--- config.mk ---
export PLATFORM = ihp-sg13g2
export DESIGN_NAME = uart_cmd_ctrl
export DESIGN_NICKNAME = d
export VERILOG_FILES = /design/src/rtl/uart_cmd_ctrl.sv
export SDC_FILE = /design/constraint.sdc
export NUM_CORES = 1
export LEC_CHECK = 0
export ABC_AREA = 1
export BUFFER_PORTS_ARGS = -buffer_cell sg13g2_buf_2
export CELL_PAD_IN_SITES_DETAIL_PLACEMENT = 0
export CELL_PAD_IN_SITES_GLOBAL_PLACEMENT = 1
export CORE_ASPECT_RATIO = 0.9
export CORE_UTILIZATION = 44
export DETAILED_ROUTE_END_ITERATION = 6
export GPL_ROUTABILITY_DRIVEN = 0
export PLACE_DENSITY = 0.86
export SLEW_MARGIN = 10
export SYNTH_ARGS = -nofsm -noshare
export SYNTH_HDL_FRONTEND = slang
export SYNTH_SLANG_ARGS = --single-unit
--- constraint.sdc ---
create_clock -name clk -period 3 [get_ports clk]
set_input_delay 0 -clock clk [delete_from_list [all_inputs] [get_ports clk]]
set_output_delay 0 -clock clk [all_outputs]
set_load 0.02 [all_outputs]
--- src/rtl/uart_cmd_ctrl.sv ---
// Register-access command controller behind a UART: parses 'W' addr data / 'R' addr
// commands from the RX FIFO, updates a small register file and pushes one reply byte.
module uart_cmd_ctrl #(
  parameter int ADDR_W  = 4,
  parameter int TIMEOUT = 50000
) (
  input  logic       clk,
  input  logic       reset,
  input  logic [7:0] r_data,
  input  logic       rx_empty,
  output logic       rd_uart,
  output logic [7:0] w_data,
  output logic       wr_uart,
  input  logic       tx_full,
  output logic [7:0] reg0_out,
  output logic       busy
);

  localparam int                CNT_W    = (TIMEOUT > 2) ? $clog2(TIMEOUT) : 1;
  localparam logic [CNT_W-1:0]  CNT_LAST = CNT_W'(TIMEOUT - 1);
  localparam logic [7:0]        CH_W     = 8'h57;
  localparam logic [7:0]        CH_R     = 8'h52;
  localparam logic [7:0]        CH_K     = 8'h4B;
  localparam logic [7:0]        CH_Q     = 8'h3F;

  typedef enum logic [1:0] {
    IDLE,
    GET_ADDR,
    GET_DATA,
    SEND
  } state_t;

  state_t            r_state;
  state_t            w_state_next;
  logic              r_is_write;
  logic [ADDR_W-1:0] r_addr;
  logic              r_addr_ok;
  logic [7:0]        r_reply;
  logic [CNT_W-1:0]  r_cnt;
  logic [7:0]        r_regs [2**ADDR_W];

  logic              w_pop;
  logic              w_push;
  logic              w_reg_we;
  logic              w_reply_load;
  logic [7:0]        w_reply_next;
  logic [CNT_W-1:0]  w_cnt_next;
  logic              w_byte_ok;

  // An address byte is only usable if nothing is set above the register-select bits.
  assign w_byte_ok = ((r_data >> ADDR_W) == 8'h00);

  always_comb begin
    w_state_next = r_state;
    w_pop        = 1'b0;
    w_push       = 1'b0;
    w_reg_we     = 1'b0;
    w_reply_load = 1'b0;
    w_reply_next = r_reply;
    w_cnt_next   = r_cnt;
    unique case (r_state)
      IDLE: begin
        if (!rx_empty) begin
          w_pop      = 1'b1;
          w_cnt_next = '0;
          if (r_data == CH_W || r_data == CH_R) begin
            w_state_next = GET_ADDR;
          end else begin
            w_state_next = SEND;
            w_reply_load = 1'b1;
            w_reply_next = CH_Q;
          end
        end
      end
      GET_ADDR: begin
        if (!rx_empty) begin
          w_pop      = 1'b1;
          w_cnt_next = '0;
          if (r_is_write) begin
            w_state_next = GET_DATA;
          end else begin
            w_state_next = SEND;
            w_reply_load = 1'b1;
            w_reply_next = w_byte_ok ? r_regs[r_data[ADDR_W-1:0]] : CH_Q;
          end
        end else if (r_cnt == CNT_LAST) begin
          w_state_next = IDLE;
          w_cnt_next   = '0;
        end else begin
          w_cnt_next = r_cnt + 1'b1;
        end
      end
      GET_DATA: begin
        if (!rx_empty) begin
          w_pop        = 1'b1;
          w_cnt_next   = '0;
          w_reg_we     = r_addr_ok;
          w_state_next = SEND;
          w_reply_load = 1'b1;
          w_reply_next = r_addr_ok ? CH_K : CH_Q;
        end else if (r_cnt == CNT_LAST) begin
          w_state_next = IDLE;
          w_cnt_next   = '0;
        end else begin
          w_cnt_next = r_cnt + 1'b1;
        end
      end
      SEND: begin
        if (!tx_full) begin
          w_push       = 1'b1;
          w_state_next = IDLE;
        end
      end
      default: w_state_next = IDLE;
    endcase
  end

  always_ff @(posedge clk or posedge reset) begin
    if (reset) begin
      r_state    <= IDLE;
      r_is_write <= 1'b0;
      r_addr     <= '0;
      r_addr_ok  <= 1'b0;
      r_reply    <= '0;
      r_cnt      <= '0;
      for (int i = 0; i < 2**ADDR_W; i++) begin
        r_regs[i] <= '0;
      end
    end else begin
      r_state <= w_state_next;
      r_cnt   <= w_cnt_next;
      if (w_reply_load) begin
        r_reply <= w_reply_next;
      end
      if (w_pop && r_state == IDLE) begin
        r_is_write <= (r_data == CH_W);
      end
      if (w_pop && r_state == GET_ADDR) begin
        r_addr    <= r_data[ADDR_W-1:0];
        r_addr_ok <= w_byte_ok;
      end
      if (w_reg_we) begin
        r_regs[r_addr] <= r_data;
      end
    end
  end

  assign rd_uart  = w_pop;
  assign wr_uart  = w_push;
  assign w_data   = r_reply;
  assign reg0_out = r_regs[0];
  assign busy     = (r_state != IDLE);

endmodule

--- ihp-sg13g2_excerpts/config.mk ---
# From ihp-sg13g2/config.mk (excerpt)
# A value set with ?= is a default, which the design's own settings replace.
export DONT_USE_CELLS += \
sg13g2_lgcp_1 \
sg13g2_sighold \
sg13g2_slgcp_1 \
sg13g2_dfrbp_2
export CORE_MARGIN ?= 17.5
export PLACE_DENSITY ?= 0.65
export MIN_ROUTING_LAYER    ?= Metal2
export MAX_ROUTING_LAYER    ?= Metal5
--- ihp-sg13g2_excerpts/tech.lef ---
# From ihp-sg13g2/lef/sg13g2_tech.lef (excerpt)
LAYER Metal2
  TYPE ROUTING ;
  DIRECTION VERTICAL ;
  PITCH 0.48 ;
  WIDTH 0.20 ;
END Metal2
LAYER Metal3
  TYPE ROUTING ;
  DIRECTION HORIZONTAL ;
  PITCH 0.42 ;
  WIDTH 0.20 ;
END Metal3
LAYER Metal4
  TYPE ROUTING ;
  DIRECTION VERTICAL ;
  PITCH 0.48 ;
  WIDTH 0.20 ;
END Metal4
LAYER Metal5
  TYPE ROUTING ;
  DIRECTION HORIZONTAL ;
  PITCH 0.42 ;
  WIDTH 0.20 ;
END Metal5
# From ihp-sg13g2/lef/sg13g2_stdcell.lef (excerpt)
SITE CoreSite
  CLASS CORE ;
  SIZE 0.48 BY 3.78 ;
END CoreSite
--- ihp-sg13g2_excerpts/setRC.tcl ---
# From ihp-sg13g2/setRC.tcl (excerpt)
# kohm/um and pF/um, for estimates until the routed wires are extracted.
set_layer_rc -layer Metal2 -resistance 2.53519E-03 -capacitance 1.69121E-04
set_layer_rc -layer Metal3 -resistance 1.54329E-03 -capacitance 1.82832E-04
set_layer_rc -layer Metal4 -resistance 6.31424E-04 -capacitance 1.66454E-04
set_layer_rc -layer Metal5 -resistance 6.84051E-04 -capacitance 8.57431E-05
set_wire_rc -signal -resistance 2.07259E-03 -capacitance 1.73072E-04
set_wire_rc -clock -resistance 2.48603E-03 -capacitance 1.44812E-04
--- ihp-sg13g2_excerpts/cells.lib ---
/* Excerpt of the cell library that the flow read, with its values unchanged. It holds, for a
   selection of cell families, the type with the most total area after synthesis (run 1). Some cells
   of the worst setup path after layout (run 1) are included. Some of that path's arcs have their
   delay table, with only the index points near the path's slews and loads. Everything else is left
   out. */
/* ihp-sg13g2/lib/sg13g2_stdcell_typ_1p20V_25C.lib */
library (sg13g2_stdcell_typ_1p20V_25C) {
  delay_model : table_lookup;
  capacitive_load_unit (1,pf);
  leakage_power_unit : "1pW";
  time_unit : "1ns";
  voltage_unit : "1V";
  nom_temperature : 25;
  nom_voltage : 1.2;
  operating_conditions (sg13g2_stdcell_typ_1p20V_25C) {
    process : 1;
    temperature : 25;
    voltage : 1.2;
  }
  lu_table_template (TIMING_DELAY_7x7ds1) {
    variable_1 : input_net_transition;
    variable_2 : total_output_net_capacitance;
  }
  cell (sg13g2_a21oi_1) {
    area : 9.072;
    cell_leakage_power : 114.477;
    pin (Y) {
      direction : "output";
      function : "!((A1*A2)+B1)";
      max_capacitance : 0.3;
    }
    pin (A1) {
      direction : "input";
      capacitance : 0.00301392;
    }
    pin (A2) {
      direction : "input";
      capacitance : 0.00304949;
    }
    pin (B1) {
      direction : "input";
      capacitance : 0.00287829;
    }
  }
  cell (sg13g2_buf_1) {
    area : 7.2576;
    pin (X) {
      direction : "output";
      function : "A";
      max_capacitance : 0.3;
      timing () {
        related_pin : "A";
        timing_sense : positive_unate;
        timing_type : combinational;
        cell_fall (TIMING_DELAY_7x7ds1) {
          index_1 ("0.0966, 0.174, 0.3294, 0.6408");
          index_2 ("0.0234, 0.039");
          values ( \
            "0.142136, 0.177085", \
            "0.163464, 0.198522", \
            "0.194589, 0.229552", \
            "0.237272, 0.27227" \
          );
        }
      }
    }
    pin (A) {
      direction : "input";
      capacitance : 0.00226339;
    }
  }
  cell (sg13g2_dfrbpq_1) {
    area : 48.9888;
    cell_leakage_power : 510.516;
    pin (Q) {
      direction : "output";
      function : "IQ";
      max_capacitance : 0.3;
      timing () {
        related_pin : "CLK";
        timing_sense : non_unate;
        timing_type : rising_edge;
        cell_rise (TIMING_DELAY_7x7ds1) {
          index_1 ("0.0186, 0.0966");
          index_2 ("0.001, 0.0234, 0.039");
          values ( \
            "0.156312, 0.221556, 0.264872", \
            "0.193883, 0.259702, 0.303134" \
          );
        }
      }
    }
    pin (CLK) {
      direction : "input";
      capacitance : 0.00276968;
    }
    pin (D) {
      direction : "input";
      capacitance : 0.00141962;
    }
    pin (RESET_B) {
      direction : "input";
      capacitance : 0.00508666;
    }
    ff (IQ,IQN) {
      clear : "RESET_B'";
      clocked_on : "CLK";
      next_state : "D";
    }
  }
  cell (sg13g2_nand2_1) {
    area : 7.2576;
    cell_leakage_power : 81.2456;
    pin (Y) {
      direction : "output";
      function : "!(A*B)";
      max_capacitance : 0.3;
    }
    pin (A) {
      direction : "input";
      capacitance : 0.00288593;
    }
    pin (B) {
      direction : "input";
      capacitance : 0.00297812;
    }
  }
  cell (sg13g2_nand2_2) {
    area : 10.8864;
    pin (Y) {
      direction : "output";
      function : "!(A*B)";
      max_capacitance : 0.6;
      timing () {
        related_pin : "A";
        timing_sense : negative_unate;
        timing_type : combinational;
        cell_fall (TIMING_DELAY_7x7ds1) {
          index_1 ("0.0186, 0.0966, 0.174");
          index_2 ("0.001, 0.0468, 0.078");
          values ( \
            "0.027759, 0.128487, 0.194985", \
            "0.0486642, 0.169885, 0.237191", \
            "0.0604594, 0.205843, 0.277278" \
          );
        }
      }
    }
    pin (A) {
      direction : "input";
      capacitance : 0.00559162;
    }
    pin (B) {
      direction : "input";
      capacitance : 0.00571313;
    }
  }
  cell (sg13g2_nand3_1) {
    area : 9.072;
    pin (Y) {
      direction : "output";
      function : "!(A*B*C)";
      max_capacitance : 0.3;
      timing () {
        related_pin : "A";
        timing_sense : negative_unate;
        timing_type : combinational;
        cell_fall (TIMING_DELAY_7x7ds1) {
          index_1 ("0.174, 0.3294");
          index_2 ("0.001, 0.0234, 0.039, 0.0648");
          values ( \
            "0.0856332, 0.252329, 0.347774, 0.502035", \
            "0.108146, 0.311207, 0.416124, 0.575859" \
          );
        }
      }
    }
    pin (A) {
      direction : "input";
      capacitance : 0.00287977;
    }
    pin (B) {
      direction : "input";
      capacitance : 0.00300949;
    }
    pin (C) {
      direction : "input";
      capacitance : 0.00297917;
    }
  }
  cell (sg13g2_nor2b_1) {
    area : 9.072;
    pin (Y) {
      direction : "output";
      function : "!(A+!B_N)";
      max_capacitance : 0.3;
      timing () {
        related_pin : "B_N";
        timing_sense : positive_unate;
        timing_type : combinational;
        cell_rise (TIMING_DELAY_7x7ds1) {
          index_1 ("0.0186, 0.0966, 0.174");
          index_2 ("0.001, 0.0234, 0.039");
          values ( \
            "0.0718906, 0.203199, 0.292994", \
            "0.105429, 0.236985, 0.327056", \
            "0.126989, 0.258726, 0.348764" \
          );
        }
      }
    }
    pin (A) {
      direction : "input";
      capacitance : 0.00292348;
    }
    pin (B_N) {
      direction : "input";
      capacitance : 0.00226593;
    }
  }
  cell (sg13g2_nor3_2) {
    area : 16.3296;
    pin (Y) {
      direction : "output";
      function : "!(A+B+C)";
      max_capacitance : 0.6;
      timing () {
        related_pin : "C";
        timing_sense : negative_unate;
        timing_type : combinational;
        cell_rise (TIMING_DELAY_7x7ds1) {
          index_1 ("0.0186, 0.0966, 0.174");
          index_2 ("0.001, 0.0468");
          values ( \
            "0.0462979, 0.253526", \
            "0.0695274, 0.282839", \
            "0.0837911, 0.313448" \
          );
        }
      }
    }
    pin (A) {
      direction : "input";
      capacitance : 0.00575969;
    }
    pin (B) {
      direction : "input";
      capacitance : 0.0057518;
    }
    pin (C) {
      direction : "input";
      capacitance : 0.00557185;
    }
  }
  cell (sg13g2_o21ai_1) {
    area : 9.072;
    cell_leakage_power : 126.64;
    pin (Y) {
      direction : "output";
      function : "!((A1+A2)*B1)";
      max_capacitance : 0.3;
      timing () {
        related_pin : "A2";
        timing_sense : negative_unate;
        timing_type : combinational;
        cell_rise (TIMING_DELAY_7x7ds1) {
          index_1 ("0.0966, 0.174");
          index_2 ("0.001, 0.0234");
          values ( \
            "0.0878974, 0.251992", \
            "0.108542, 0.286795" \
          );
        }
      }
    }
    pin (A1) {
      direction : "input";
      capacitance : 0.00337155;
    }
    pin (A2) {
      direction : "input";
      capacitance : 0.0033406;
    }
    pin (B1) {
      direction : "input";
      capacitance : 0.00320963;
    }
  }
}
The excerpt's cells in the synthesized netlist (run 1)
cells by type
  cell type         count  area (um2)
  dfrbpq_1          160    7,838.2
  o21ai_1           155    1,406.2
  nand2_1           177    1,284.6
  nand3_1           82     743.9
  a21oi_1           31     281.2
  buf_1             33     239.5
  nor2b_1           8      72.6
  nor3_2            4      65.3
  nand2_2           5      54.4
  other types (14)  228    2,034.8
  total             883    14,020.7

Worst setup path after layout (run 1), arc by arc
Loads are pin plus wire capacitance. Wire resistance can move a delay away from a plain table lookup.

launch
  kind = reg-to-reg
  launch clock arrival = 0.3673 ns

arcs
  cell type  pins      transitions   input wire delay (ns)  slew at the input (ns)  fanout  load (pF)  arc delay (ns)
  dfrbpq_1   CLK -> Q  rise -> rise  0.0000                 0.0274                  5       0.0181     0.2104
  nor2b_1    B_N -> Y  rise -> rise  0.0001                 0.0813                  3       0.0175     0.1956
  nand2_2    A -> Y    rise -> fall  0.0002                 0.1617                  3       0.0155     0.1033
  nor3_2     C -> Y    fall -> rise  0.0001                 0.0781                  8       0.0343     0.2177
  nand3_1    A -> Y    rise -> fall  0.0005                 0.2438                  3       0.0251     0.2893
  buf_1      A -> X    fall -> fall  0.0009                 0.2480                  7       0.0351     0.2042
  buf_1      A -> X    fall -> fall  0.0006                 0.1158                  8       0.0302     0.1626
  o21ai_1    A2 -> Y   fall -> rise  0.0001                 0.0998                  1       0.0032     0.1048

at the end point
  arrival time = 1.8579 ns
  required time = 3.2312 ns
  slack = 1.3733 ns

==> metrics.yaml, run 1 <==
finalClockSkew_ns: 0.00557
hold_viol: 0
wl_metal2_um: 13600
crit_buf_inv: 2
drive_gt1_frac: 0.0969
cts_buffers: 49
finalCritPeriodShare: 0.542
crit_path_top_delay_cell: "nand3_1"
rows: 44
fanout_violations: 1
drt_wl_total_um: 27500
worstSetupPathType: "register to register"
path_common_cell: "buf_1"
synthToLayoutAreaGrowth_pct: 14.1
critPathLaunchType: "register"
design_area_um2: 16000
postCtsSetupBuffers: 0
htreeDepth: 5
layout_min_cycle_time_ns: 1.63
cts_root_buf: "buf_8"
synth_top_area_cell: "dfrbpq_1"
cp_top_family: "simple AND/OR/NAND/NOR gates"
setup-tns-final_ns: 0
worstPathRequired_ns: 3.23
ys_types: 23
die_area_um2: 45600
worst_pin_slew_ns: 0.398
via_count: 6373
antenna-diode-count: 0
drtPass1Iterations: 4
ys_ff_latch: 160
critical-path-max-stage-delay_ns: 0.29
fin_ws_ns: 1.37
violations: "max-fanout violations"
start_util: 0.449
peakVddDrop_mv: 6.63
avgSynthCellArea_um2: 15.9
clk_pin_slew_worst_paths_ns: 0.03
wl_metal3_um: 13300
dp_slack_ns: 1.41
drcViolationCount: 0
grt_pass1_vias: 6527
die_h_um: 204
wl_metal4_um: 575
hold_path.class: "primary input to asynchronous set/reset pin"
synth_nets: 895
critPathArrivalTime_ns: 1.86
syn_inst: 883
port_buffers: 30
grt_use_total: 0.0807
finalMaxSlewViolations: 0
clock_path_buffers: 3
io_pins: 31
die_w_um: 223
finalNetCount: 1015
clock.fmax_ghz: 0.615
yosysSeqAreaShare: 0.559
ys_top_cells_by_area: "dfrbpq_1 (56%), o21ai_1 (10%), nand2_1 (9.2%)"
power.leakage_nw: 1050
cp_max_fo: 8
netlist_area_um2: 14000
wl_per_cell_um: 27.5
place_area_um2: 14300
coreArea_um2: 31200
clk_latency_ns: 0.37
clock_sinks: 160
rsz0062_at_grt: "no"
maxSlewHeadroom: 0.841
grt_max_degree: 17
cts-resized-gates: 0
yosysWarningCount: 1
status: "finished with violations"
path_cells: "nor2b_1, nand2_2, nor3_2, nand3_1, buf_1, buf_1, o21ai_1"
drt_iter0_markers: 276
cts_tree: "done"
maxCapViolCount: 0
fillers: 1753
drtAntennaViolNets: 0
grt_remaining_overflow: 0
hold_ws_ns: 0.0289
crit_path_end_kind: "register"
placed_cells: 943
netlist.area_leader.share: 0.559
vias_per_cell: 6.37
nWellTaps: 0
antenna_found_initial: 0
setup_viol: 0
fin_cells: 1001
cellPowerDensity_nw_per_um2: 392
dp_hpwl_um: 20600
grt_pass1_wl_um: 42800
## metal layers
metal | track usage | vias to the layer above | part of all wire
Metal5 | 0 | - | 0.000036
Metal4 | 0 | 2 | 0.021
Metal3 | 0.146 | 95 | 0.48
Metal2 | 0.179 | 2958 | 0.49
Metal1 | - | 3318 | -
## stage by stage
| stage | utilization | total power [mW] |
|---|---|---|
| floorplan | - | 3.81 |
| global placement | 0.460 | 3.98 |
| detailed placement | 0.460 | 4.00 |
| CTS | 0.513 | 6.28 |
| global route | 0.513 | 6.48 |
| finish | 0.513 | 6.27 |
## sequential cells by signal (all words and copies together) (netlist names)
register    flops
r_addr_ok       1
r_state         2
reg0_out        8
r_cnt          16
w_data          8
r_is_write      1
r_regs        120
r_addr          4
## layout make-up
type,instances,area (um^2),share of cell area
repair buffers,142,1170,0.0730
clock buffers,49,1500,0.0940
flip-flops and latches,160,7840,0.490
multi-input cells,599,5200,0.325
inverters,51,285,0.0178
## Yosys cell counts, drive strengths merged
cell type / number
buf: 73
nor3: 13
a21o: 7
o21ai: 155
nand2b: 57
nand2: 182
a22oi: 25
dfrbpq: 160
nor2b: 8
nor2: 28
a21oi: 32
nor4: 2
inv: 51
nand4: 7
and2: 1
nand3: 82
## worst paths after layout
| kind | to | cells past startpoint | slack (ns) | startpoint |
|---|---|---|---|---|
| setup / recovery | r_regs[61] | 7 | 1.37 | r_state[1] |
| hold / removal | r_regs[18] | 2 | 0.03 | reset |
| setup reg to reg | r_regs[61] | 7 | 1.37 | r_state[1] |
| hold reg to reg | r_regs[25] | 2 | 0.28 | r_regs[25] |
| max in group asynchronous | r_regs[84] | 6 | 2.09 | reset |
| min in group clk | w_data[3] | 6 | 0.09 | r_data[0] |
## where the power goes
group	internal, mW	switching, mW
sequential	3.22	0.0990
clock	1.58	0.704
combinational	0.232	0.433
total	5.04	1.24
## cell families after synthesis
logic type,synth area share
compound gates,0.147
buf+inv,0.0699
flops,0.559
simple gates,0.224
## timing repair
action                                  in CTS  in global routing
hold buffers                                 9                  0
hold endpoints to repair                    20                  0
endpoints found under the setup margin       0                  0
## placed cells by master (no fill, tap or decap), drive strengths merged, types with 9 or more instances in the layout
| cell | count |
|---|---|
| nand2 | 182 |
| buf | 182 |
| dfrbpq | 160 |
| o21ai | 155 |
| nand3 | 82 |
| nand2b | 57 |
| inv | 51 |
| a21oi | 32 |
| nor2 | 28 |
| a22oi | 25 |
| nor3 | 13 |
| dlygate4sd3 | 9 |
## worst reg2reg max path, stage by stage, from the launching register on
cell,delay [ns]
dfrbpq_1,0.21
nor2b_1,0.20
nand2_2,0.10
nor3_2,0.22
nand3_1,0.29
buf_1,0.21
buf_1,0.16
o21ai_1,0.10
Power figures use the tool's default switching activity.
==> run 2: changes to the inputs <==
Settings changed: ABC_AREA 1 to 0, CORE_UTILIZATION 44 to 51, PLACE_DENSITY 0.86 to 0.89.
Clock period 3 ns to 1.6 ns, I/O delays scaled along.
==> run 2 against run 1 <==
  * The run still ends with max-fanout violations unresolved
  * Clock power grew 89%
  * First-iteration DRC count grew 63%
  * Wire length decreased by 3.1%
  * Cell area up 4.0%
  * Sequential share of layout area is 1.9 points lower
  * Maximum frequency increased by 13%
  * Core utilization up 7.4 points
  * Critical path depth decreased by 1
  * Largest cell class unchanged
  * Via count is 12% lower
  * Worst hold slack better by 0.24 ns
==> metrics.yaml, run 2 <==
status: "finished with violations"  # unchanged
violations: "max-fanout violations"  # unchanged
clock.fmax_ghz: 0.695  # was 0.615 GHz
synth_nets: 684  # was 895
ys_top_cells_by_area: "dfrbpq_1 (53%), mux2_1 (18%), mux4_1 (6.5%)"  # was dfrbpq_1 (56%), o21ai_1 (10%), nand2_1 (9.2%)
cts_buffers: 49  # unchanged
antenna-diode-count: 0  # unchanged
hold_path.class: "primary input to register"  # was primary input to asynchronous set/reset pin
nWellTaps: 0  # unchanged
avgSynthCellArea_um2: 21.9  # was 15.9 um^2
dp_slack_ns: 0.231  # was 1.41 ns
peakVddDrop_mv: 18.3  # was 6.63 mV
grt_max_degree: 17  # unchanged
finalMaxSlewViolations: 0  # unchanged
drcViolationCount: 0  # unchanged
cellPowerDensity_nw_per_um2: 731  # was 392 nW/um^2
io_pins: 31  # unchanged
final_common_cell: "dfrbpq_1"  # was nand2_1
r2r_start: "r_state[1]"  # unchanged
maxSlewHeadroom: 0.853  # was 0.841
synthToLayoutAreaGrowth_pct: 12.9  # was 14.1%
syn_inst: 672  # was 883
min_to: "r_regs[86]"
critPathLaunchType: "register"  # unchanged
htreeDepth: 5  # unchanged
p_total_mw: 12.2  # was 6.27 mW
setup-tns-final_ns: 0  # unchanged
fanout_violations: 1  # unchanged
grt_pass1_wl_um: 42200  # was 42800 um
cp_max_fo: 8  # unchanged
finalNetCount: 795  # was 1015
drive_gt1_frac: 0.128  # was 0.0969
clock_sinks: 160  # unchanged
finalClockSkew_ns: 0.0274  # was 0.00557 ns
final_cell_mix: "dfrbpq_1 (160), mux2_1 (146), buf_1 (84), buf_2 (41), nor2_1 (36)"  # was nand2_1 (177), dfrbpq_1 (160), o21ai_1 (155), buf_1 (102), nand3_1 (82)
cts_root_buf: "buf_8"  # unchanged
hold_depth: 3
ys_ff_latch: 160  # unchanged
clock_path_buffers: 3  # unchanged
die_h_um: 196  # was 204 um
synth_top_area_cell: "dfrbpq_1"  # unchanged
hold_viol: 0  # unchanged
yosysMostFrequentCell: "dfrbpq_1"  # was nand2_1
rrSetupSlack_ns: 0.16  # was 1.37 ns
worstHoldStart: "r_data[6]"
start_util: 0.520  # was 0.449
dp_hpwl_um: 19200  # was 20600 um
netlist_area_um2: 14700  # was 14000 um^2
maxCapViolCount: 0  # unchanged
coreArea_um2: 28300  # was 31200 um^2
crit_start: "r_state[1]"  # unchanged
antenna_found_initial: 0  # unchanged
busiest_layer: "Metal2"  # unchanged
rows: 42  # was 44
wl_per_cell_um: 34.2  # was 27.5 um
worstPathRequired_ns: 1.85  # was 3.23 ns
layout_min_cycle_time_ns: 1.44  # was 1.63 ns
postCtsSetupBuffers: 0  # unchanged
clk_pin_slew_worst_paths_ns: 0.03  # about the same
setup_viol: 0  # unchanged
grt_pass1_vias: 5974  # was 6527
drt_wl_total_um: 26700  # was 27500 um
vias_per_cell: 7.22  # was 6.37
drtAntennaViolNets: 0  # unchanged
rsz0062_at_grt: "no"  # unchanged
grt_use_metal2: 0.213  # was 0.179
worst_pin_slew_ns: 0.368  # was 0.398 ns
top_regs: "r_regs: 120 flops, r_cnt: 16 flops"  # unchanged
r2r_cells: 6  # was 7
hold_ws_ns: 0.270  # was 0.0289 ns
yosysWarningCount: 1  # unchanged
fillers: 1326  # was 1753
yosysSeqAreaShare: 0.532  # was 0.559
largest_register: "r_regs"  # unchanged
largest_reg_flops: 120  # unchanged
cts_tree: "done"  # unchanged
grt_remaining_overflow: 0  # unchanged
timing.rr.end: "r_regs[97]"  # was r_regs[61]
grtUsagemetal4: 0  # unchanged
die_w_um: 214  # was 223 um
yosys_most_used_dff: "dfrbpq_1"  # unchanged
yosys-top-cells-count: "dfrbpq_1 (160), mux2_1 (146), nor2_1 (36)"  # was nand2_1 (177), dfrbpq_1 (160), o21ai_1 (155)
final_util: 0.587  # was 0.513
fin_ws_ns: 0.162  # was 1.37 ns
drt_iter0_markers: 451  # was 276
netlist.area_leader.share: 0.532  # was 0.559
via_count: 5635  # was 6373
critPathArrivalTime_ns: 1.68  # was 1.86 ns
power.leakage_nw: 862  # was 1050 nW
finalCritPeriodShare: 0.899  # was 0.542
ys_types: 33  # was 23
die_area_um2: 42000  # was 45600 um^2
crit_path_end_kind: "register"  # unchanged
grt_use_total: 0.0869  # was 0.0807
drtPass1Iterations: 4  # unchanged
port_buffers: 30  # unchanged
worstSetupPathType: "register to register"  # unchanged
globalRoutemetal3Util: 0.141  # was 0.146
clk_latency_ns: 0.39  # was 0.37 ns
-- run 2: cell types whose count changed in the layout (fill, tap and decap cells not counted), sizes merged, moves of 38 or more --
cell / before / now
inv: 51 / 13
mux2: 0 / 146
nand2: 182 / 25
nand2b: 57 / 19
nand3: 82 / 23
o21ai: 155 / 16
-- run 2: kinds of logic (layout without fill, tap and decap cells) --
group                  count (synthesis)  count (layout)  share of synthesized area
AO/OA/AOI/OAI                         46              46                     0.0320
XOR/XNOR                               4               4                    0.00394
buffers and inverters                 93             202                     0.0620
flip-flops                           160             160                      0.532
multiplexers                         171             171                      0.244
AND/OR/NAND/NOR                      198             198                      0.126
-- run 2: final cells by class --
| cell class | count | area [um^2] | area share |
|---|---|---|---|
| Timing Repair Buffer | 140 | 1240 | 0.0745 |
| Sequential cell | 160 | 7840 | 0.471 |
| Inverter | 13 | 72.6 | 0.00436 |
| Clock buffer | 49 | 1500 | 0.0904 |
| Multi-Input combinational cell | 419 | 5990 | 0.360 |
-- run 2: worst max path at each step --
stage | end | slack [ns] | depth (start not counted)
after floorplan | r_addr[0] | 0.004 | 1
after global placement | w_data[5] | 0.25 | 7
after detailed placement | r_regs[97] | 0.23 | 6
after CTS | r_regs[97] | 0.19 | 6
after global routing | r_regs[97] | 0.04 | 6
final | r_regs[97] | 0.16 | 6
-- run 2: through the flow --
| step | instance area [um^2] | cells |
|---|---|---|
| 2_1_floorplan | 14700 | 672 |
| 3_3_place_gp | 14900 | 720 |
| 3_5_place_dp | 14900 | 720 |
| 4_1_cts | 16600 | 780 |
| 5_1_grt | 16600 | 781 |
| 6_report | 16600 | 781 |
-- run 2: where the power goes --
group | internal [mW] | switching, mW | total, mW
clock network | 2.96 | 1.34 | 4.31
registers | 6.17 | 0.265 | 6.44
logic | 0.693 | 0.733 | 1.43
total | 9.83 | 2.34 | 12.2
-- run 2: critical path, stage by stage (launching register included) --
cell and delay, ns:
dfrbpq_1 0.22, nand3b_1 0.15, inv_1 0.09, nand4_1 0.25, nor2b_1 0.13, buf_1 0.26
mux2_1 0.22
-- run 2: timing repair --
item | 4_1_cts | 5_1_grt
gates resized for setup | 0 | 0
hold endpoints to repair | 19 | 2
hold buffers | 11 | 1
-- run 2: per-layer routing --
metal | wire (um) | vias to the layer above
Metal5 | 0 | -
Metal4 | 548 | 0
Metal3 | 12100 | 109
Metal2 | 14100 | 2753
Metal1 | - | 2773
==> run 3: changes to the inputs <==
Settings changed: CORE_UTILIZATION 51 to 40, PLACE_DENSITY 0.89 to 0.74.
==> run 3 against run 2 <==
  * The run still ends with max-fanout violations unresolved
  * Via count is 2.0% lower
  * Cell area up 0.23%
  * Non-clock buffer count is 6 higher
  * Final cell count is 0.77% higher
  * Setup slack improved by 0.036 ns
  * Critical path depth shrank 2
  * Worst hold slack worse by 0.21 ns
  * Clock skew fell by 0.0076 ns
  * Sequential share of layout area shrank 0.11 points
  * Sequential power about the same
  * Critical endpoint is now r_regs[59]
  * Largest cell class unchanged
  * Largest power group unchanged
==> metrics.yaml, run 3 (synthesized netlist as in run 2, its figures left out) <==
drt_wl_total_um: 27700  # was 26700 um
cts_tree: "done"  # unchanged
grt_remaining_overflow: 0  # unchanged
fanout_violations: 1  # unchanged
layout_min_cycle_time_ns: 1.40  # was 1.44 ns
port_buffers: 30  # unchanged
die_area_um2: 51500  # was 42000 um^2
drt_iter0_markers: 252  # was 451
antenna-diode-count: 0  # unchanged
via_count: 5522  # was 5635
power.leakage_nw: 1320  # was 862 nW
clk_pin_slew_worst_paths_ns: 0.03  # about the same
grt_use_total: 0.0715  # was 0.0869
worst_pin_slew_ns: 0.447  # was 0.368 ns
ctsHoldBuffers: 9  # was 11
multi_input_area_um2: 5990  # unchanged
cellPowerDensity_nw_per_um2: 729  # was 731 nW/um^2
cp_max_fo: 8  # unchanged
setup-tns-final_ns: 0  # unchanged
crit_path_end_kind: "register"  # unchanged
grt_use_metal2: 0.169  # was 0.213
wl_per_cell_um: 35.1  # was 34.2 um
coreArea_um2: 35900  # was 28300 um^2
cts-resized-gates: 0  # unchanged
critPathLaunchType: "register"  # unchanged
rsz0062_at_grt: "no"  # unchanged
wl_metal3_um: 12800  # was 12100 um
wl_metal2_um: 14300  # was 14100 um
die_h_um: 217  # was 196 um
finalNetCount: 801  # was 795
worstPathRequired_ns: 1.85  # about the same
grtUsagemetal4: 0  # unchanged
htreeDepth: 5  # unchanged
globalRoutemetal3Util: 0.120  # was 0.141
drcViolationCount: 0  # unchanged
clock_sinks: 160  # unchanged
nWellTaps: 0  # unchanged
largest_reg_flops: 120  # unchanged
final_common_cell: "dfrbpq_1"  # unchanged
dp_hpwl_um: 20600  # was 19200 um
maxCapViolCount: 0  # unchanged
peakVddDrop_mv: 17.2  # was 18.3 mV
r2r_cells: 4  # was 6
die_w_um: 237  # was 214 um
grt_pass1_wl_um: 42700  # was 42200 um
fillers: 1964  # was 1326
hold_path.class: "primary input to register"  # unchanged
ff_latch_area_um2: 7840  # unchanged
drtPass1Iterations: 5  # was 4
drtAntennaViolNets: 0  # unchanged
status: "finished with violations"  # unchanged
clock.fmax_ghz: 0.713  # was 0.695 GHz
start_util: 0.411  # was 0.520
maxSlewHeadroom: 0.822  # was 0.853
critPathArrivalTime_ns: 1.65  # was 1.68 ns
grt_pass1_vias: 5849  # was 5974
postCtsSetupBuffers: 0  # unchanged
worstSetupPathType: "register to register"  # unchanged
violations: "max-fanout violations"  # unchanged
hold_depth: 3  # unchanged
busiest_layer: "Metal2"  # unchanged
synthToLayoutAreaGrowth_pct: 13.2  # was 12.9%
cts_buffers: 49  # unchanged
vias_per_cell: 7.02  # was 7.22
grt_max_degree: 17  # unchanged
clk_latency_ns: 0.38  # was 0.39 ns
finalMaxSlewViolations: 0  # unchanged
antenna_found_initial: 0  # unchanged
setup_viol: 0  # unchanged
finalCritPeriodShare: 0.876  # was 0.899
top_regs: "r_regs: 120 flops, r_cnt: 16 flops"  # unchanged
fin_cells: 787  # was 781
rows: 47  # was 42
finalClockSkew_ns: 0.0198  # was 0.0274 ns
final_cell_mix: "dfrbpq_1 (160), mux2_1 (146), buf_1 (88), buf_2 (44), nor2_1 (36)"  # was dfrbpq_1 (160), mux2_1 (146), buf_1 (84), buf_2 (41), nor2_1 (36)
placed_cells: 728  # was 720
cts_root_buf: "buf_8"  # unchanged
hold_viol: 0  # unchanged
clock_path_buffers: 3  # unchanged
drive_gt1_frac: 0.132  # was 0.128
largest_register: "r_regs"  # unchanged
io_pins: 31  # unchanged
wl_metal4_um: 520  # was 548 um
## run 3: changes by cell type in the layout (fill, tap and decap cells not counted), sizes merged
cell         before  now
buf             177  185
dlygate4sd3      12   10
## run 3: per-stage QoR
| step | hold slack, ns | util | total power, mW | area, um^2 | setup WS, ns |
|---|---|---|---|---|---|
| after detailed placement | 0.231 | 0.418 | 7.89 | 15000 | 0.189 |
| after global placement | 0.228 | 0.418 | 7.83 | 15000 | 0.258 |
| final | 0.0560 | 0.465 | 12.2 | 16700 | 0.198 |
| after CTS | 0.00388 | 0.464 | 12.2 | 16700 | 0.200 |
| after floorplan | 0.0648 | - | 7.59 | 14700 | 0.00444 |
| after global routing | 0.0442 | 0.465 | 12.5 | 16700 | 0.0658 |
## run 3: critical path, cell delays in order (launching register included)
cell      delay [ns]
dfrbpq_1        0.23
nand3b_1        0.15
nor4_1          0.31
and2_1          0.36
mux2_1          0.23
## run 3: where the power goes
part	total, mW	internal [mW]	switching [mW]
registers	6.43	6.17	0.263
clock network	4.31	2.96	1.35
logic	1.42	0.687	0.736
total	12.2	9.82	2.35
## run 3: final timing paths
kind | startpoint | endpoint | slack [ns]
setup / recovery | r_state[1] | r_regs[59] | 0.20
hold / removal | r_data[4] | r_regs[20] | 0.06
setup reg to reg | r_state[1] | r_regs[59] | 0.20
hold reg to reg | w_data[3] | w_data[3] | 0.31
max in group asynchronous | reset | reg0_out[1] | 0.66
min in group asynchronous | reset | r_regs[69] | 0.32
## run 3: layout make-up
| class | count | share of cell area |
|---|---|---|
| Sequential cell | 160 | 0.470 |
| Multi-Input combinational cell | 419 | 0.359 |
| Clock buffer | 49 | 0.0902 |
| Inverter | 13 | 0.00435 |
| Timing Repair Buffer | 146 | 0.0766 |
## run 3: routing by layer
metal / share of wire / vias up
Metal1: - / 2788
Metal2: 0.52 / 2619
Metal3: 0.46 / 113
Metal4: 0.019 / 2
Metal5: 0.00022 / -
